The PDK used here is IHP SG13G2 with a modified .lib file: the timing, capacitance and power values were changed, while the .lef, .gds and wire RC files are unchanged. All results below are for the modified .lib, and differ from what the original PDK gives.

--- config.mk ---
export PLATFORM = ihp-sg13g2
export DESIGN_NAME = spi_ms_sched
export DESIGN_NICKNAME = d
export VERILOG_FILES = /design/src/rtl/spi_ms_sched.sv
export SDC_FILE = /design/constraint.sdc
export NUM_CORES = 1
export LEC_CHECK = 0
export ABC_AREA = 1
export BUFFER_PORTS_ARGS = -buffer_cell sg13g2_buf_2
export CORE_AREA = 25 25 213 170
export DETAILED_ROUTE_END_ITERATION = 16
export DIE_AREA = 0 0 238 195
export LIB_FILES = /design/modified/sg13g2_stdcell_typ_1p20V_25C.lib
export PLACE_DENSITY = 0.7
export RECOVER_POWER = 100
export SETUP_SLACK_MARGIN = 0.1
export SLEW_MARGIN = 0
export SYNTH_ARGS = -nofsm -noshare
export SYNTH_HDL_FRONTEND = slang
export SYNTH_SLANG_ARGS = --single-unit
--- constraint.sdc ---
create_clock -name clk -period 4 [get_ports clk]
set_clock_uncertainty 0.15 [all_clocks]
set_input_delay 0.8 -clock clk [delete_from_list [all_inputs] [get_ports clk]]
set_output_delay 0.8 -clock clk [all_outputs]
set_load 0.005 [all_outputs]
--- src/rtl/spi_ms_sched.sv ---
// spi_ms_sched: round-robin scheduler that shares one spi_ms master core among
// NREQ byte-transfer requesters. It programs the core SFRs, selects the slave,
// polls SPIF with a timeout, and hands the received byte back to the winner.
module spi_ms_sched #(
  parameter int NREQ    = 4,
  parameter int TIMEOUT = 4096,
  parameter int GAP     = 10
) (
  input  logic              clk,
  input  logic              rst,
  input  logic [NREQ-1:0]   req,
  input  logic [2*NREQ-1:0] req_mode,
  input  logic [6*NREQ-1:0] req_br,
  input  logic [3*NREQ-1:0] req_ss,
  input  logic [8*NREQ-1:0] req_tx,
  output logic [NREQ-1:0]   gnt,
  output logic [NREQ-1:0]   done,
  output logic [7:0]        rx_data,
  output logic              err,
  output logic              busy,
  output logic [1:0]        sfraddr_w,
  output logic              sfrwe,
  output logic [7:0]        spidata_o,
  output logic [2:0]        sfraddr_r,
  input  logic [7:0]        sfr_data_i,
  output logic [7:0]        spssn_o
);
  localparam int PW = $clog2(NREQ);
  localparam int CW = $clog2(TIMEOUT);
  localparam int GW = $clog2(GAP + 1);
  localparam logic [CW-1:0] WAIT_LAST = CW'(TIMEOUT - 1);
  localparam logic [GW-1:0] GAP_LAST  = GW'(GAP - 1);

  typedef enum logic [3:0] {
    S_IDLE, S_CFG0, S_CFG1, S_CFG2, S_LOAD, S_SEL, S_WAIT, S_READ, S_ABORT, S_DESEL
  } state_t;

  // Control register image: SPE and MSTR set, clock mode in bits 3:2.
  function automatic logic [7:0] ctrl_byte(input logic [1:0] mode);
    return {4'b0101, mode, 2'b00};
  endfunction

  // Baud register image: prescale in bits 6:4, divider in bits 2:0.
  function automatic logic [7:0] baud_byte(input logic [5:0] br);
    return {1'b0, br[5:3], 1'b0, br[2:0]};
  endfunction

  state_t          state_r, state_s;
  logic            phase_r, phase_s;
  logic [CW-1:0]   wait_cnt_r, wait_cnt_s;
  logic [GW-1:0]   gap_cnt_r, gap_cnt_s;
  logic [PW-1:0]   ptr_r, ptr_s, idx_r, idx_s;
  logic [1:0]      mode_r, mode_s, cache_mode_r, cache_mode_s;
  logic [5:0]      br_r, br_s, cache_br_r, cache_br_s;
  logic [2:0]      ss_r, ss_s;
  logic [7:0]      tx_r, tx_s;
  logic            cache_valid_r, cache_valid_s;
  logic [NREQ-1:0] gnt_s, done_s;
  logic [7:0]      rx_data_s, spidata_s, spssn_s;
  logic            err_s, busy_s, sfrwe_s;
  logic [1:0]      sfraddr_w_s;
  logic [2:0]      sfraddr_r_s;

  logic [1:0]      mode_a [NREQ];
  logic [5:0]      br_a   [NREQ];
  logic [2:0]      ss_a   [NREQ];
  logic [7:0]      tx_a   [NREQ];
  logic            win_found_s, take_s;
  logic [PW-1:0]   win_idx_s, cand_s;

  for (genvar g = 0; g < NREQ; g++) begin : g_unpack
    assign mode_a[g] = req_mode[2*g +: 2];
    assign br_a[g]   = req_br[6*g +: 6];
    assign ss_a[g]   = req_ss[3*g +: 3];
    assign tx_a[g]   = req_tx[8*g +: 8];
  end

  // Round-robin pick: first requesting index at or after the pointer, wrapping.
  always_comb begin
    win_found_s = 1'b0;
    win_idx_s   = '0;
    cand_s      = '0;
    take_s      = 1'b0;
    for (int i = 0; i < NREQ; i++) begin
      cand_s      = PW'((int'(ptr_r) + i) % NREQ);
      take_s      = req[cand_s] & ~win_found_s;
      win_idx_s   = take_s ? cand_s : win_idx_s;
      win_found_s = win_found_s | take_s;
    end
  end

  // Next-state and next-output logic; every output is registered below.
  always_comb begin
    state_s       = state_r;
    phase_s       = phase_r;
    wait_cnt_s    = wait_cnt_r;
    gap_cnt_s     = gap_cnt_r;
    ptr_s         = ptr_r;
    idx_s         = idx_r;
    mode_s        = mode_r;
    br_s          = br_r;
    ss_s          = ss_r;
    tx_s          = tx_r;
    cache_valid_s = cache_valid_r;
    cache_mode_s  = cache_mode_r;
    cache_br_s    = cache_br_r;
    gnt_s         = '0;
    done_s        = '0;
    err_s         = 1'b0;
    rx_data_s     = rx_data;
    sfrwe_s       = 1'b0;
    sfraddr_w_s   = sfraddr_w;
    spidata_s     = spidata_o;
    sfraddr_r_s   = 3'b101;
    spssn_s       = spssn_o;
    case (state_r)
      S_IDLE: begin
        if (win_found_s) begin
          gnt_s   = {{(NREQ-1){1'b0}}, 1'b1} << win_idx_s;
          idx_s   = win_idx_s;
          ptr_s   = (win_idx_s == PW'(NREQ - 1)) ? '0 : win_idx_s + 1'b1;
          mode_s  = mode_a[win_idx_s];
          br_s    = br_a[win_idx_s];
          ss_s    = ss_a[win_idx_s];
          tx_s    = tx_a[win_idx_s];
          phase_s = 1'b0;
          sfrwe_s = 1'b1;
          if (cache_valid_r && (cache_mode_r == mode_a[win_idx_s]) &&
              (cache_br_r == br_a[win_idx_s])) begin
            state_s     = S_LOAD;
            sfraddr_w_s = 2'd3;
            spidata_s   = tx_a[win_idx_s];
          end else begin
            state_s     = S_CFG0;
            sfraddr_w_s = 2'd0;
            spidata_s   = ctrl_byte(mode_a[win_idx_s]);
          end
        end else begin
          state_s = S_IDLE;
        end
      end
      S_CFG0, S_CFG1, S_CFG2, S_LOAD, S_ABORT: begin
        // Each write slot is two cycles; phase 1 selects the next slot.
        if (!phase_r) begin
          phase_s = 1'b1;
          sfrwe_s = 1'b1;
        end else begin
          phase_s = 1'b0;
          case (state_r)
            S_CFG0: begin
              state_s = S_CFG1; sfrwe_s = 1'b1; sfraddr_w_s = 2'd1; spidata_s = 8'h01;
            end
            S_CFG1: begin
              state_s = S_CFG2; sfrwe_s = 1'b1; sfraddr_w_s = 2'd2; spidata_s = baud_byte(br_r);
            end
            S_CFG2: begin
              state_s       = S_LOAD;
              sfrwe_s       = 1'b1;
              sfraddr_w_s   = 2'd3;
              spidata_s     = tx_r;
              cache_valid_s = 1'b1;
              cache_mode_s  = mode_r;
              cache_br_s    = br_r;
            end
            S_LOAD: begin
              state_s = S_SEL;
              spssn_s = ~(8'h01 << ss_r);
            end
            default: begin
              state_s   = S_DESEL;
              rx_data_s = 8'h00;
              err_s     = 1'b1;
              done_s    = {{(NREQ-1){1'b0}}, 1'b1} << idx_r;
              spssn_s   = 8'hff;
              gap_cnt_s = '0;
            end
          endcase
        end
      end
      S_SEL: begin
        state_s    = S_WAIT;
        wait_cnt_s = '0;
      end
      S_WAIT: begin
        if (sfr_data_i[7]) begin
          state_s     = S_READ;
          phase_s     = 1'b0;
          sfraddr_r_s = 3'b011;
        end else if (wait_cnt_r == WAIT_LAST) begin
          state_s       = S_ABORT;
          phase_s       = 1'b0;
          sfrwe_s       = 1'b1;
          sfraddr_w_s   = 2'd0;
          spidata_s     = 8'h00;
          cache_valid_s = 1'b0;
        end else begin
          wait_cnt_s = (wait_cnt_r == {CW{1'b1}}) ? wait_cnt_r : wait_cnt_r + 1'b1;
        end
      end
      S_READ: begin
        // Data register is sampled on the second read cycle.
        if (!phase_r) begin
          phase_s     = 1'b1;
          sfraddr_r_s = 3'b011;
        end else begin
          state_s   = S_DESEL;
          rx_data_s = sfr_data_i;
          done_s    = {{(NREQ-1){1'b0}}, 1'b1} << idx_r;
          spssn_s   = 8'hff;
          gap_cnt_s = '0;
        end
      end
      S_DESEL: begin
        if (gap_cnt_r == GAP_LAST) begin
          state_s = S_IDLE;
        end else begin
          gap_cnt_s = gap_cnt_r + 1'b1;
        end
      end
      default: begin
        state_s = S_IDLE;
        spssn_s = 8'hff;
      end
    endcase
    busy_s = (state_s != S_IDLE);
  end

  // State, captured request, config cache and output registers.
  always_ff @(posedge clk) begin
    if (rst) begin
      state_r       <= S_IDLE;
      phase_r       <= 1'b0;
      wait_cnt_r    <= '0;
      gap_cnt_r     <= '0;
      ptr_r         <= '0;
      idx_r         <= '0;
      mode_r        <= 2'b00;
      br_r          <= 6'd0;
      ss_r          <= 3'd0;
      tx_r          <= 8'h00;
      cache_valid_r <= 1'b0;
      cache_mode_r  <= 2'b00;
      cache_br_r    <= 6'd0;
      gnt           <= '0;
      done          <= '0;
      rx_data       <= 8'h00;
      err           <= 1'b0;
      busy          <= 1'b0;
      sfrwe         <= 1'b0;
      sfraddr_w     <= 2'd0;
      spidata_o     <= 8'h00;
      sfraddr_r     <= 3'b101;
      spssn_o       <= 8'hff;
    end else begin
      state_r       <= state_s;
      phase_r       <= phase_s;
      wait_cnt_r    <= wait_cnt_s;
      gap_cnt_r     <= gap_cnt_s;
      ptr_r         <= ptr_s;
      idx_r         <= idx_s;
      mode_r        <= mode_s;
      br_r          <= br_s;
      ss_r          <= ss_s;
      tx_r          <= tx_s;
      cache_valid_r <= cache_valid_s;
      cache_mode_r  <= cache_mode_s;
      cache_br_r    <= cache_br_s;
      gnt           <= gnt_s;
      done          <= done_s;
      rx_data       <= rx_data_s;
      err           <= err_s;
      busy          <= busy_s;
      sfrwe         <= sfrwe_s;
      sfraddr_w     <= sfraddr_w_s;
      spidata_o     <= spidata_s;
      sfraddr_r     <= sfraddr_r_s;
      spssn_o       <= spssn_s;
    end
  end
endmodule

--- ihp-sg13g2_excerpts/config.mk ---
# Excerpt of ihp-sg13g2/config.mk
# A value set with ?= is a default, which the design's own settings replace.
export DONT_USE_CELLS += \
sg13g2_lgcp_1 \
sg13g2_sighold \
sg13g2_slgcp_1 \
sg13g2_dfrbp_2
export MIN_ROUTING_LAYER    ?= Metal2
export MAX_ROUTING_LAYER    ?= Metal5
--- ihp-sg13g2_excerpts/tech.lef ---
# Excerpt of ihp-sg13g2/lef/sg13g2_tech.lef
LAYER Metal1
  TYPE ROUTING ;
  DIRECTION HORIZONTAL ;
  PITCH 0.42 ;
  WIDTH 0.16 ;
END Metal1
LAYER Metal2
  TYPE ROUTING ;
  DIRECTION VERTICAL ;
  PITCH 0.48 ;
  WIDTH 0.20 ;
END Metal2
LAYER Metal3
  TYPE ROUTING ;
  DIRECTION HORIZONTAL ;
  PITCH 0.42 ;
  WIDTH 0.20 ;
END Metal3
LAYER Metal4
  TYPE ROUTING ;
  DIRECTION VERTICAL ;
  PITCH 0.48 ;
  WIDTH 0.20 ;
END Metal4
LAYER Metal5
  TYPE ROUTING ;
  DIRECTION HORIZONTAL ;
  PITCH 0.42 ;
  WIDTH 0.20 ;
END Metal5
# Excerpt of ihp-sg13g2/lef/sg13g2_stdcell.lef
SITE CoreSite
  CLASS CORE ;
  SIZE 0.48 BY 3.78 ;
END CoreSite
--- ihp-sg13g2_excerpts/setRC.tcl ---
# Excerpt of ihp-sg13g2/setRC.tcl
# kohm/um and pF/um, for estimates until the routed wires are extracted.
set_layer_rc -layer Metal2 -resistance 2.53519E-03 -capacitance 1.69121E-04
set_layer_rc -layer Metal3 -resistance 1.54329E-03 -capacitance 1.82832E-04
set_layer_rc -layer Metal4 -resistance 6.31424E-04 -capacitance 1.66454E-04
set_layer_rc -layer Metal5 -resistance 6.84051E-04 -capacitance 8.57431E-05
set_wire_rc -signal -resistance 2.07259E-03 -capacitance 1.73072E-04
set_wire_rc -clock -resistance 2.48603E-03 -capacitance 1.44812E-04
--- ihp-sg13g2_excerpts/modified/cells.lib ---
/* modified .lib: these are not the original PDK's values */
/* Excerpt of the modified library that the flow read. Cells: for some kinds of gate, the type with
   the most total area after synthesis. Some cells of the worst setup path after synthesis are
   included. Delay tables are given for some arcs of that path, cut to the rows and columns near its
   slews and loads. The other tables are samples, cut to their first index points. Other cells,
   attributes and tables are omitted. */
/* /design/modified/sg13g2_stdcell_typ_1p20V_25C.lib (modified) */
library (sg13g2_stdcell_typ_1p20V_25C) {
  delay_model : table_lookup;
  capacitive_load_unit (1,pf);
  leakage_power_unit : "1pW";
  time_unit : "1ns";
  voltage_unit : "1V";
  input_threshold_pct_fall : 50;
  input_threshold_pct_rise : 50;
  nom_voltage : 1.2;
  output_threshold_pct_fall : 50;
  output_threshold_pct_rise : 50;
  slew_lower_threshold_pct_fall : 20;
  slew_lower_threshold_pct_rise : 20;
  slew_upper_threshold_pct_fall : 80;
  slew_upper_threshold_pct_rise : 80;
  power_lut_template (POWER_7x7ds1) {
    variable_1 : input_transition_time;
    variable_2 : total_output_net_capacitance;
  }
  lu_table_template (TIMING_DELAY_7x7ds1) {
    variable_1 : input_net_transition;
    variable_2 : total_output_net_capacitance;
  }
  power_lut_template (passive_POWER_7x1ds1) {
    variable_1 : input_transition_time;
  }
  cell (sg13g2_a21o_1) {
    area : 12.7008;
    cell_leakage_power : 183.623;
    pin (X) {
      direction : "output";
      function : "((A1*A2)+B1)";
      timing () {
        related_pin : "A1";
        timing_sense : positive_unate;
        timing_type : combinational;
        cell_rise (TIMING_DELAY_7x7ds1) {
          index_1 ("0.0186, 0.0966");
          index_2 ("0.001, 0.0234, 0.039");
          values ( \
            "0.0864225, 0.162062, 0.209156", \
            "0.124808, 0.200581, 0.247653" \
          );
        }
      }
    }
    pin (A1) {
      direction : "input";
      capacitance : 0.00296216;
      rise_capacitance : 0.00295388;
      fall_capacitance : 0.00297046;
    }
    pin (A2) {
      direction : "input";
      capacitance : 0.00306;
      rise_capacitance : 0.00310802;
      fall_capacitance : 0.00301198;
    }
    pin (B1) {
      direction : "input";
      capacitance : 0.00286848;
      rise_capacitance : 0.0029386;
      fall_capacitance : 0.00279837;
    }
  }
  cell (sg13g2_and2_1) {
    area : 9.072;
    cell_leakage_power : 167.884;
    pin (X) {
      direction : "output";
      function : "(A*B)";
      timing () {
        related_pin : "A";
        timing_sense : positive_unate;
        timing_type : combinational;
        cell_rise (TIMING_DELAY_7x7ds1) {
          index_1 ("0.0186, 0.0966, 0.174");
          index_2 ("0.001, 0.0234");
          values ( \
            "0.0609937, 0.124275", \
            "0.0906082, 0.154785", \
            "0.110042, 0.174979" \
          );
        }
      }
    }
    pin (A) {
      direction : "input";
      capacitance : 0.00261884;
      rise_capacitance : 0.0026207;
      fall_capacitance : 0.00261696;
    }
    pin (B) {
      direction : "input";
      capacitance : 0.0026122;
      rise_capacitance : 0.00266718;
      fall_capacitance : 0.00255722;
    }
  }
  cell (sg13g2_buf_1) {
    area : 7.2576;
    cell_leakage_power : 112.523;
    pin (X) {
      direction : "output";
      function : "A";
    }
    pin (A) {
      direction : "input";
      capacitance : 0.00217285;
      rise_capacitance : 0.00220102;
      fall_capacitance : 0.00214469;
    }
  }
  cell (sg13g2_buf_8) {
    area : 23.5872;
    pin (X) {
      direction : "output";
      function : "A";
      timing () {
        related_pin : "A";
        timing_sense : positive_unate;
        timing_type : combinational;
        cell_fall (TIMING_DELAY_7x7ds1) {
          index_1 ("0.0186, 0.0966, 0.174");
          index_2 ("0.001, 0.1872, 0.312");
          values ( \
            "0.0743881, 0.151729, 0.193876", \
            "0.118234, 0.197002, 0.23922", \
            "0.147426, 0.228748, 0.270983" \
          );
        }
      }
    }
    pin (A) {
      direction : "input";
      capacitance : 0.00822315;
      rise_capacitance : 0.0083605;
      fall_capacitance : 0.00808581;
    }
  }
  cell (sg13g2_dfrbpq_1) {
    area : 48.9888;
    cell_leakage_power : 627.935;
    pin (Q) {
      direction : "output";
      function : "IQ";
      timing () {
        related_pin : "CLK";
        timing_sense : non_unate;
        timing_type : rising_edge;
        cell_rise (TIMING_DELAY_7x7ds1) {
          index_1 ("0.0186, 0.0966");
          index_2 ("0.001, 0.0234");
          values ( \
            "0.117234, 0.166167", \
            "0.145412, 0.194776" \
          );
        }
      }
    }
    pin (CLK) {
      direction : "input";
      capacitance : 0.00329592;
      rise_capacitance : 0.00353353;
      fall_capacitance : 0.00301871;
      internal_power () {
        rise_power (passive_POWER_7x1ds1) {
          index_1 ("0.0186, 0.0966, 0.174");
          values ( \
            "0.0113782, 0.0109803, 0.0110075" \
          );
        }
      }
    }
    pin (D) {
      direction : "input";
      capacitance : 0.00168935;
      rise_capacitance : 0.00167734;
      fall_capacitance : 0.00170137;
    }
    pin (RESET_B) {
      direction : "input";
      capacitance : 0.00605313;
      rise_capacitance : 0.00606494;
      fall_capacitance : 0.00604327;
    }
    ff (IQ,IQN) {
      clear : "RESET_B'";
      clocked_on : "CLK";
      next_state : "D";
    }
  }
  cell (sg13g2_inv_1) {
    area : 5.4432;
    cell_leakage_power : 116.556;
    pin (Y) {
      direction : "output";
      function : "!(A)";
      timing () {
        related_pin : "A";
        timing_sense : negative_unate;
        timing_type : combinational;
        cell_rise (TIMING_DELAY_7x7ds1) {
          index_1 ("0.0186, 0.0966");
          index_2 ("0.001, 0.0234, 0.039");
          values ( \
            "0.0146009, 0.0602768, 0.0909773", \
            "0.0282817, 0.0904391, 0.122363" \
          );
        }
      }
      internal_power () {
        related_pin : "A";
        rise_power (POWER_7x7ds1) {
          index_1 ("0.0186, 0.0966, 0.174");
          index_2 ("0.001, 0.0234, 0.039");
          values ( \
            "0.0013058, 0.00167918, 0.00167404", \
            "0.00130541, 0.00147133, 0.00153726", \
            "0.0014632, 0.00142343, 0.00146326" \
          );
        }
      }
    }
    pin (A) {
      direction : "input";
      capacitance : 0.00401443;
      rise_capacitance : 0.00408688;
      fall_capacitance : 0.00394199;
    }
  }
  cell (sg13g2_nand2_1) {
    area : 7.2576;
    cell_leakage_power : 133.243;
    pin (Y) {
      direction : "output";
      function : "!(A*B)";
      timing () {
        related_pin : "B";
        timing_sense : negative_unate;
        timing_type : combinational;
        cell_fall (TIMING_DELAY_7x7ds1) {
          index_1 ("0.0186, 0.0966");
          index_2 ("0.001, 0.0234, 0.039");
          values ( \
            "0.0276981, 0.101258, 0.151569", \
            "0.0471586, 0.130397, 0.181327" \
          );
        }
      }
      internal_power () {
        related_pin : "B";
        rise_power (POWER_7x7ds1) {
          index_1 ("0.0186, 0.0966");
          index_2 ("0.001, 0.0234, 0.039");
          values ( \
            "0.00153452, 0.00165058, 0.00163117", \
            "0.00141451, 0.0015435, 0.00154758" \
          );
        }
      }
    }
    pin (A) {
      direction : "input";
      capacitance : 0.00274163;
      rise_capacitance : 0.00278126;
      fall_capacitance : 0.00270201;
    }
    pin (B) {
      direction : "input";
      capacitance : 0.00282921;
      rise_capacitance : 0.00294123;
      fall_capacitance : 0.00271719;
    }
  }
  cell (sg13g2_nor2_1) {
    area : 7.2576;
    cell_leakage_power : 95.362;
    pin (Y) {
      direction : "output";
      function : "!(A+B)";
    }
    pin (A) {
      direction : "input";
      capacitance : 0.00319271;
      rise_capacitance : 0.00316279;
      fall_capacitance : 0.00322264;
    }
    pin (B) {
      direction : "input";
      capacitance : 0.00306501;
      rise_capacitance : 0.00314241;
      fall_capacitance : 0.00298761;
    }
  }
  cell (sg13g2_nor2_2) {
    area : 10.8864;
    pin (Y) {
      direction : "output";
      function : "!(A+B)";
      timing () {
        related_pin : "B";
        timing_sense : negative_unate;
        timing_type : combinational;
        cell_rise (TIMING_DELAY_7x7ds1) {
          index_1 ("0.0186, 0.0966");
          index_2 ("0.001, 0.0234");
          values ( \
            "0.0319927, 0.102297", \
            "0.0531324, 0.137239" \
          );
        }
      }
    }
    pin (A) {
      direction : "input";
      capacitance : 0.00609349;
      rise_capacitance : 0.00604548;
      fall_capacitance : 0.00614149;
    }
    pin (B) {
      direction : "input";
      capacitance : 0.00588454;
      rise_capacitance : 0.00603868;
      fall_capacitance : 0.00573039;
    }
  }
  cell (sg13g2_o21ai_1) {
    area : 9.072;
    cell_leakage_power : 197.558;
    pin (Y) {
      direction : "output";
      function : "!((A1+A2)*B1)";
      timing () {
        related_pin : "A1";
        timing_sense : negative_unate;
        timing_type : combinational;
        cell_rise (TIMING_DELAY_7x7ds1) {
          index_1 ("0.0186, 0.0966, 0.174");
          index_2 ("0.001, 0.0234, 0.039");
          values ( \
            "0.090236, 0.301896, 0.446828", \
            "0.12872, 0.345643, 0.490957", \
            "0.153743, 0.383083, 0.528929" \
          );
        }
      }
    }
    pin (A1) {
      direction : "input";
      capacitance : 0.0032704;
      rise_capacitance : 0.00336025;
      fall_capacitance : 0.00318055;
    }
    pin (A2) {
      direction : "input";
      capacitance : 0.00324038;
      rise_capacitance : 0.00342171;
      fall_capacitance : 0.00305905;
    }
    pin (B1) {
      direction : "input";
      capacitance : 0.00311334;
      rise_capacitance : 0.00320063;
      fall_capacitance : 0.00302605;
    }
  }
  cell (sg13g2_tiehi) {
    area : 7.2576;
    cell_leakage_power : 73.7439;
    pin (L_HI) {
      direction : "output";
      function : "1";
    }
  }
}
The following results are with the modified .lib, not the original.
[Use of the excerpt's cells after synthesis]
Cells by type
  dfrbpq_1: count 92, total area 4507.0 um2
  nand2_1: count 203, total area 1473.3 um2
  inv_1: count 138, total area 751.2 um2
  o21ai_1: count 81, total area 734.8 um2
  a21o_1: count 27, total area 342.9 um2
  buf_1: count 22, total area 159.7 um2
  buf_8: count 5, total area 117.9 um2
  nor2_1: count 13, total area 94.3 um2
  nor2_2: count 8, total area 87.1 um2
  and2_1: count 9, total area 81.6 um2
  tiehi: count 1, total area 7.3 um2
  types not in the excerpt (18): count 212, total area 2130.0 um2
  all cells: count 811, total area 10487.1 um2

[Slew, load and delay along the worst setup path after synthesis]
OpenSTA, ideal clock, no wires.
Start of the path
  kind: input to register
  input arrival: 0.8000 ns
Arcs
  nand2_1: pins B to Y, edges fall to rise, slew at the input 0.0000 ns, fanout 2, output load 0.0086 pF, cell delay 0.0321 ns, arrival at the output 0.8321 ns
  nand2_2: pins B to Y, edges rise to fall, slew at the input 0.0370 ns, fanout 2, output load 0.0084 pF, cell delay 0.0441 ns, arrival at the output 0.8762 ns
  nor2_2: pins B to Y, edges fall to rise, slew at the input 0.0316 ns, fanout 4, output load 0.0126 pF, cell delay 0.0732 ns, arrival at the output 0.9493 ns
  inv_1: pins A to Y, edges rise to fall, slew at the input 0.0734 ns, fanout 2, output load 0.0054 pF, cell delay 0.0339 ns, arrival at the output 0.9832 ns
  nand3b_1: pins C to Y, edges fall to rise, slew at the input 0.0237 ns, fanout 1, output load 0.0028 pF, cell delay 0.0306 ns, arrival at the output 1.0138 ns
  nand3_1: pins A to Y, edges rise to fall, slew at the input 0.0262 ns, fanout 1, output load 0.0081 pF, cell delay 0.0710 ns, arrival at the output 1.0848 ns
  buf_8: pins A to X, edges fall to fall, slew at the input 0.0718 ns, fanout 9, output load 0.0255 pF, cell delay 0.1146 ns, arrival at the output 1.1994 ns
  inv_1: pins A to Y, edges fall to rise, slew at the input 0.0317 ns, fanout 2, output load 0.0113 pF, cell delay 0.0392 ns, arrival at the output 1.2386 ns
  buf_8: pins A to X, edges rise to rise, slew at the input 0.0394 ns, fanout 10, output load 0.0292 pF, cell delay 0.0909 ns, arrival at the output 1.3295 ns
  nand3_1: pins C to Y, edges rise to fall, slew at the input 0.0341 ns, fanout 2, output load 0.0054 pF, cell delay 0.0705 ns, arrival at the output 1.4000 ns
  nand3b_1: pins B to Y, edges fall to rise, slew at the input 0.0554 ns, fanout 1, output load 0.0029 pF, cell delay 0.0383 ns, arrival at the output 1.4384 ns
  nand2_1: pins B to Y, edges rise to fall, slew at the input 0.0317 ns, fanout 1, output load 0.0039 pF, cell delay 0.0408 ns, arrival at the output 1.4792 ns
  inv_1: pins A to Y, edges fall to rise, slew at the input 0.0289 ns, fanout 1, output load 0.0028 pF, cell delay 0.0202 ns, arrival at the output 1.4994 ns
  nand2_1: pins A to Y, edges rise to fall, slew at the input 0.0155 ns, fanout 1, output load 0.0057 pF, cell delay 0.0386 ns, arrival at the output 1.5381 ns
  nor2_2: pins B to Y, edges fall to rise, slew at the input 0.0348 ns, fanout 3, output load 0.0083 pF, cell delay 0.0602 ns, arrival at the output 1.5982 ns
  nand3_1: pins A to Y, edges rise to fall, slew at the input 0.0570 ns, fanout 2, output load 0.0055 pF, cell delay 0.0672 ns, arrival at the output 1.6654 ns
  buf_4: pins A to X, edges fall to fall, slew at the input 0.0596 ns, fanout 10, output load 0.0228 pF, cell delay 0.1149 ns, arrival at the output 1.7803 ns
  nand2b_1: pins A_N to Y, edges fall to fall, slew at the input 0.0395 ns, fanout 1, output load 0.0027 pF, cell delay 0.0621 ns, arrival at the output 1.8424 ns
  nand2_1: pins A to Y, edges fall to rise, slew at the input 0.0255 ns, fanout 1, output load 0.0054 pF, cell delay 0.0297 ns, arrival at the output 1.8721 ns
  nand2b_2: pins B to Y, edges rise to fall, slew at the input 0.0384 ns, fanout 1, output load 0.0028 pF, cell delay 0.0292 ns, arrival at the output 1.9013 ns
  nand2b_1: pins B to Y, edges fall to rise, slew at the input 0.0202 ns, fanout 1, output load 0.0041 pF, cell delay 0.0281 ns, arrival at the output 1.9294 ns
  inv_1: pins A to Y, edges rise to fall, slew at the input 0.0248 ns, fanout 1, output load 0.0017 pF, cell delay 0.0164 ns, arrival at the output 1.9458 ns
At the end point
  data arrival time: 1.9458 ns
  required time: 3.7645 ns
  slack: 1.8186 ns

The following results are with the modified .lib, not the original.
==> run_results.csv <==
group,metric,value,unit
synth,synth_area,10500,sq um
worst_hold_path,min_to,"cache_mode_r[0]$_SDFFE_PP0P_",
synth,synth_most_common_cell,"nand2_1",
flow_run,max_cap_viol_count,0,
synth,yosys-top-cells-count,"nand2_1 (203), inv_1 (138), dfrbpq_1 (92), nand3_1 (92), o21ai_1 (81)",
die,die_x,238,um
timing,fin_crit_sh,66.0,%
critical_path,crit_path_start_kind,"input port",
synth,yosysTopAreaCellShare,43.0,%
synth,seq_area_frac_synth,43.0,%
drt,drtPass1Iterations,4,
critical_path,crit_buf_inv,5,
critical_path,cp_top_family,"simple AND/OR/NAND/NOR gates",
drt,via_per_inst,5.13,
placed_design,io_buffers,128,
timing,hold_viol_final,0,
global_route,grtUsageTotal,6.56,%
die,core,26200,sq um
layout,final_layout_size_suffix_gt1_share,11.9,%
clocking,root_buffer,"buf_8",
drt,drc,0,
global_route,grt_max_degree,17,
worst_hold_path,hp-class,"reg2reg",
synth,synthTopCellsByArea,"dfrbpq_1 (43%), nand2_1 (14%), nand3_1 (8.0%)",
critical_path,crit_top_cell,"nand2_1",
timing,rsz0062_at_grt,"no",
critical_path,worst_ep_required_time,4.12,ns
layout,syn_to_final_growth,23.3,%
status,status,"complete, but fails checks",
critical_path,r2r_start,"ptr_r[0]$_SDFFE_PP0P_",
die,pin_count,130,
clocking,htree_levels,4,
drt,wl,22800,um
global_route,grt_pass1_wl,36100,um
critical_path,reg2reg_to,"spidata_o[4]$_SDFFE_PP0P_",
timing,worst_slew_pin_slew,0.321,ns
status,violations,"fanout limit",
synth,synthCells,811,
critical_path,r2r_cells,23,
timing,drv_fanout,1,
clocking,numCtsBuffers,17,
clocking,cts_tree,"built",
synth,ys_ff_latch,92,
drt,vias,5448,
timing,fin_tns_setup,0,ns
die,n_tap_cell,0,
placed_design,routabilityCongestion,0.557,
placed_design,dp.final_hpwl,19000,um
clocking,cts_resized,0,
synth,synth.avg_cell_area,12.9,sq um
clocking,insertion_delay,0.35,ns
synth,synth_ff_type,"dfrbpq_1",
drt,first_iter_violations,200,
worst_hold_path,holdPathStages,2,
timing,maxSlewViolCount,0,
drt,antenna_left,0,
power,vdd_drop_max,5.20,mV
synth,ys_warn_count,1,
global_route,grt_pass1_vias,5807,
clocking,cts_hold_buf,0,
die,die-area,46400,sq um
critical_path,slowest_stage,"buf_1",
clocking,cts.reportedPaths.clkPinSlew,0.04,ns
layout,nets,1150,
critical_path,ff2ff_setup_slack,1.48,ns
critical_path,worstPathMaxFanout,8,
critical_path,cp-end-kind,"register",
critical_path,crit_chain,"buf_2 > nand2_1 > nand2_2 > nor2_2 > nand2_1 > nand2_1 > nand2_1 > nand2_1 > nand2_1 > buf_1 > inv_1 > nand2_1 > nand3_1 > nand2_1 > nand2_1 > nand2_1 > nor2_1 > nand3_1 > buf_1 > nand2b_1 > nand2_1 > nand2b_1 > nand2b_1 > inv_1",
power,total_leakage_power,1120,nW
timing,setup_violations,0,
critical_path,critPathArrivalTime,2.75,ns
die,die_h,195,um
die,start_util,40.1,%
clocking,numClockSinks,92,
synth,synth_top_area_cell,"dfrbpq_1",
critical_path,crit_type,"in2reg",
drt,routedWlPerCell,21.5,um
timing,fin_hold_ws,0.0887,ns
global_route,antenna_found_initial,0,
timing,layout_min_cycle_time,2.64,ns
worst_hold_path,min_from,"cache_mode_r[0]$_SDFFE_PP0P_",
clocking,clock_path_buffers,2,
layout,diodes,0,
clocking,cts_setup_buffers,0,
synth,yosysUniqueCellTypes,29,
global_route,grt_overflow,0,
timing,fmax,379,MHz
timing,relSlewSlack,87.2,%
die,num_rows,37,
critical_path,max_stage_delay,0.22,ns
power,powerDensity,283,nW/um^2
worst min-delay path: cells and delay by family, from the launching register on:
kind                   cells  cell delay (ns)
flip-flops                 1             0.14
buffers and inverters      1             0.02
AO/OA/AOI/OAI              1             0.05
through the flow:
step                      instances  total power, mW  area (sq um)  setup WS, ns  util, %
after floorplan                 903             2.47         11200          1.82        -
after global placement         1041             2.72         12200          1.26     46.7
after detailed placement       1041             2.73         12200          1.16     46.7
after CTS                      1062             3.71         13000          1.51     49.8
after global routing           1062             3.91         12900          1.07     49.4
final                          1062             3.66         12900          1.36     49.4
flip-flops by register name (all words and copies together), names as in the netlist, 3 cells and up:
name and flops:
gap_cnt_r 4, cache_br_r 6, spssn_o 8, wait_cnt_r 12, tx_r 8, spidata_o 8
rx_data 8, done 4, gnt 4, ss_r 3, br_r 6, state_r 4
how the worst max path moves through the flow:
stage          startpoint                         to  slack (ns)  cells past startpoint
6_report           req[3]  spidata_o[4]$_SDFFE_PP0P_        1.36                     24
5_1_grt            req[0]  spidata_o[4]$_SDFFE_PP0P_        1.07                     24
4_1_cts            req[3]  spidata_o[4]$_SDFFE_PP0P_        1.51                     20
3_5_place_dp       req[3]  spidata_o[4]$_SDFFE_PP0P_        1.16                     20
3_3_place_gp       req[2]       ss_r[0]$_SDFFE_PP0P_        1.26                     18
2_1_floorplan      req[1]  spidata_o[6]$_SDFFE_PP0P_        1.82                     22
cell usage in the layout (no fill, tap or decap):
cell / count
nand2_2: 2
nor3_1: 6
buf_16: 16
o21ai_1: 81
buf_8: 1
nand2b_2: 10
nor2_1: 17
and2_1: 9
dfrbpq_1: 92
nand2_1: 210
nand3b_1: 10
a21o_1: 27
nand2b_1: 39
nor2_2: 4
nor4_1: 5
inv_1: 139
inv_4: 1
buf_4: 4
and3_1: 1
tiehi: 93
a22oi_1: 3
buf_2: 87
nand4_1: 8
buf_1: 88
nand3_1: 92
a221oi_1: 1
inv_8: 1
a21oi_1: 15
final cells by class:
type / count / area [sq um]
multi-input combinational: 540 / 4720
timing repair buffer: 175 / 1430
fill: 1634 / 13300
inverter: 141 / 786
clock buffer: 21 / 807
tie: 93 / 675
sequential: 92 / 4510
logic make-up after synthesis:
logic type	after synthesis	synth area share (%)
AO/OA/AOI/OAI	127	12.0
buffers and inverters	178	11.5
other	1	0.0692
flip-flops	92	43.0
AND/OR/NAND/NOR	413	33.4
report_power, final:
part | switching, mW | internal [mW] | total, mW
logic | 0.757 | 0.387 | 1.14
clock network | 0.292 | 0.675 | 0.968
registers | 0.0642 | 1.48 | 1.54
metal layers:
layer / global-route usage, % / part of all wire [%] / wire, um
Metal5: 0 / 0 / 0
Metal4: 0 / 1.8 / 403
Metal3: 12.3 / 51 / 11700
Metal2: 14.1 / 47 / 10700
Note: power is estimated with default switching activity, not from simulation.
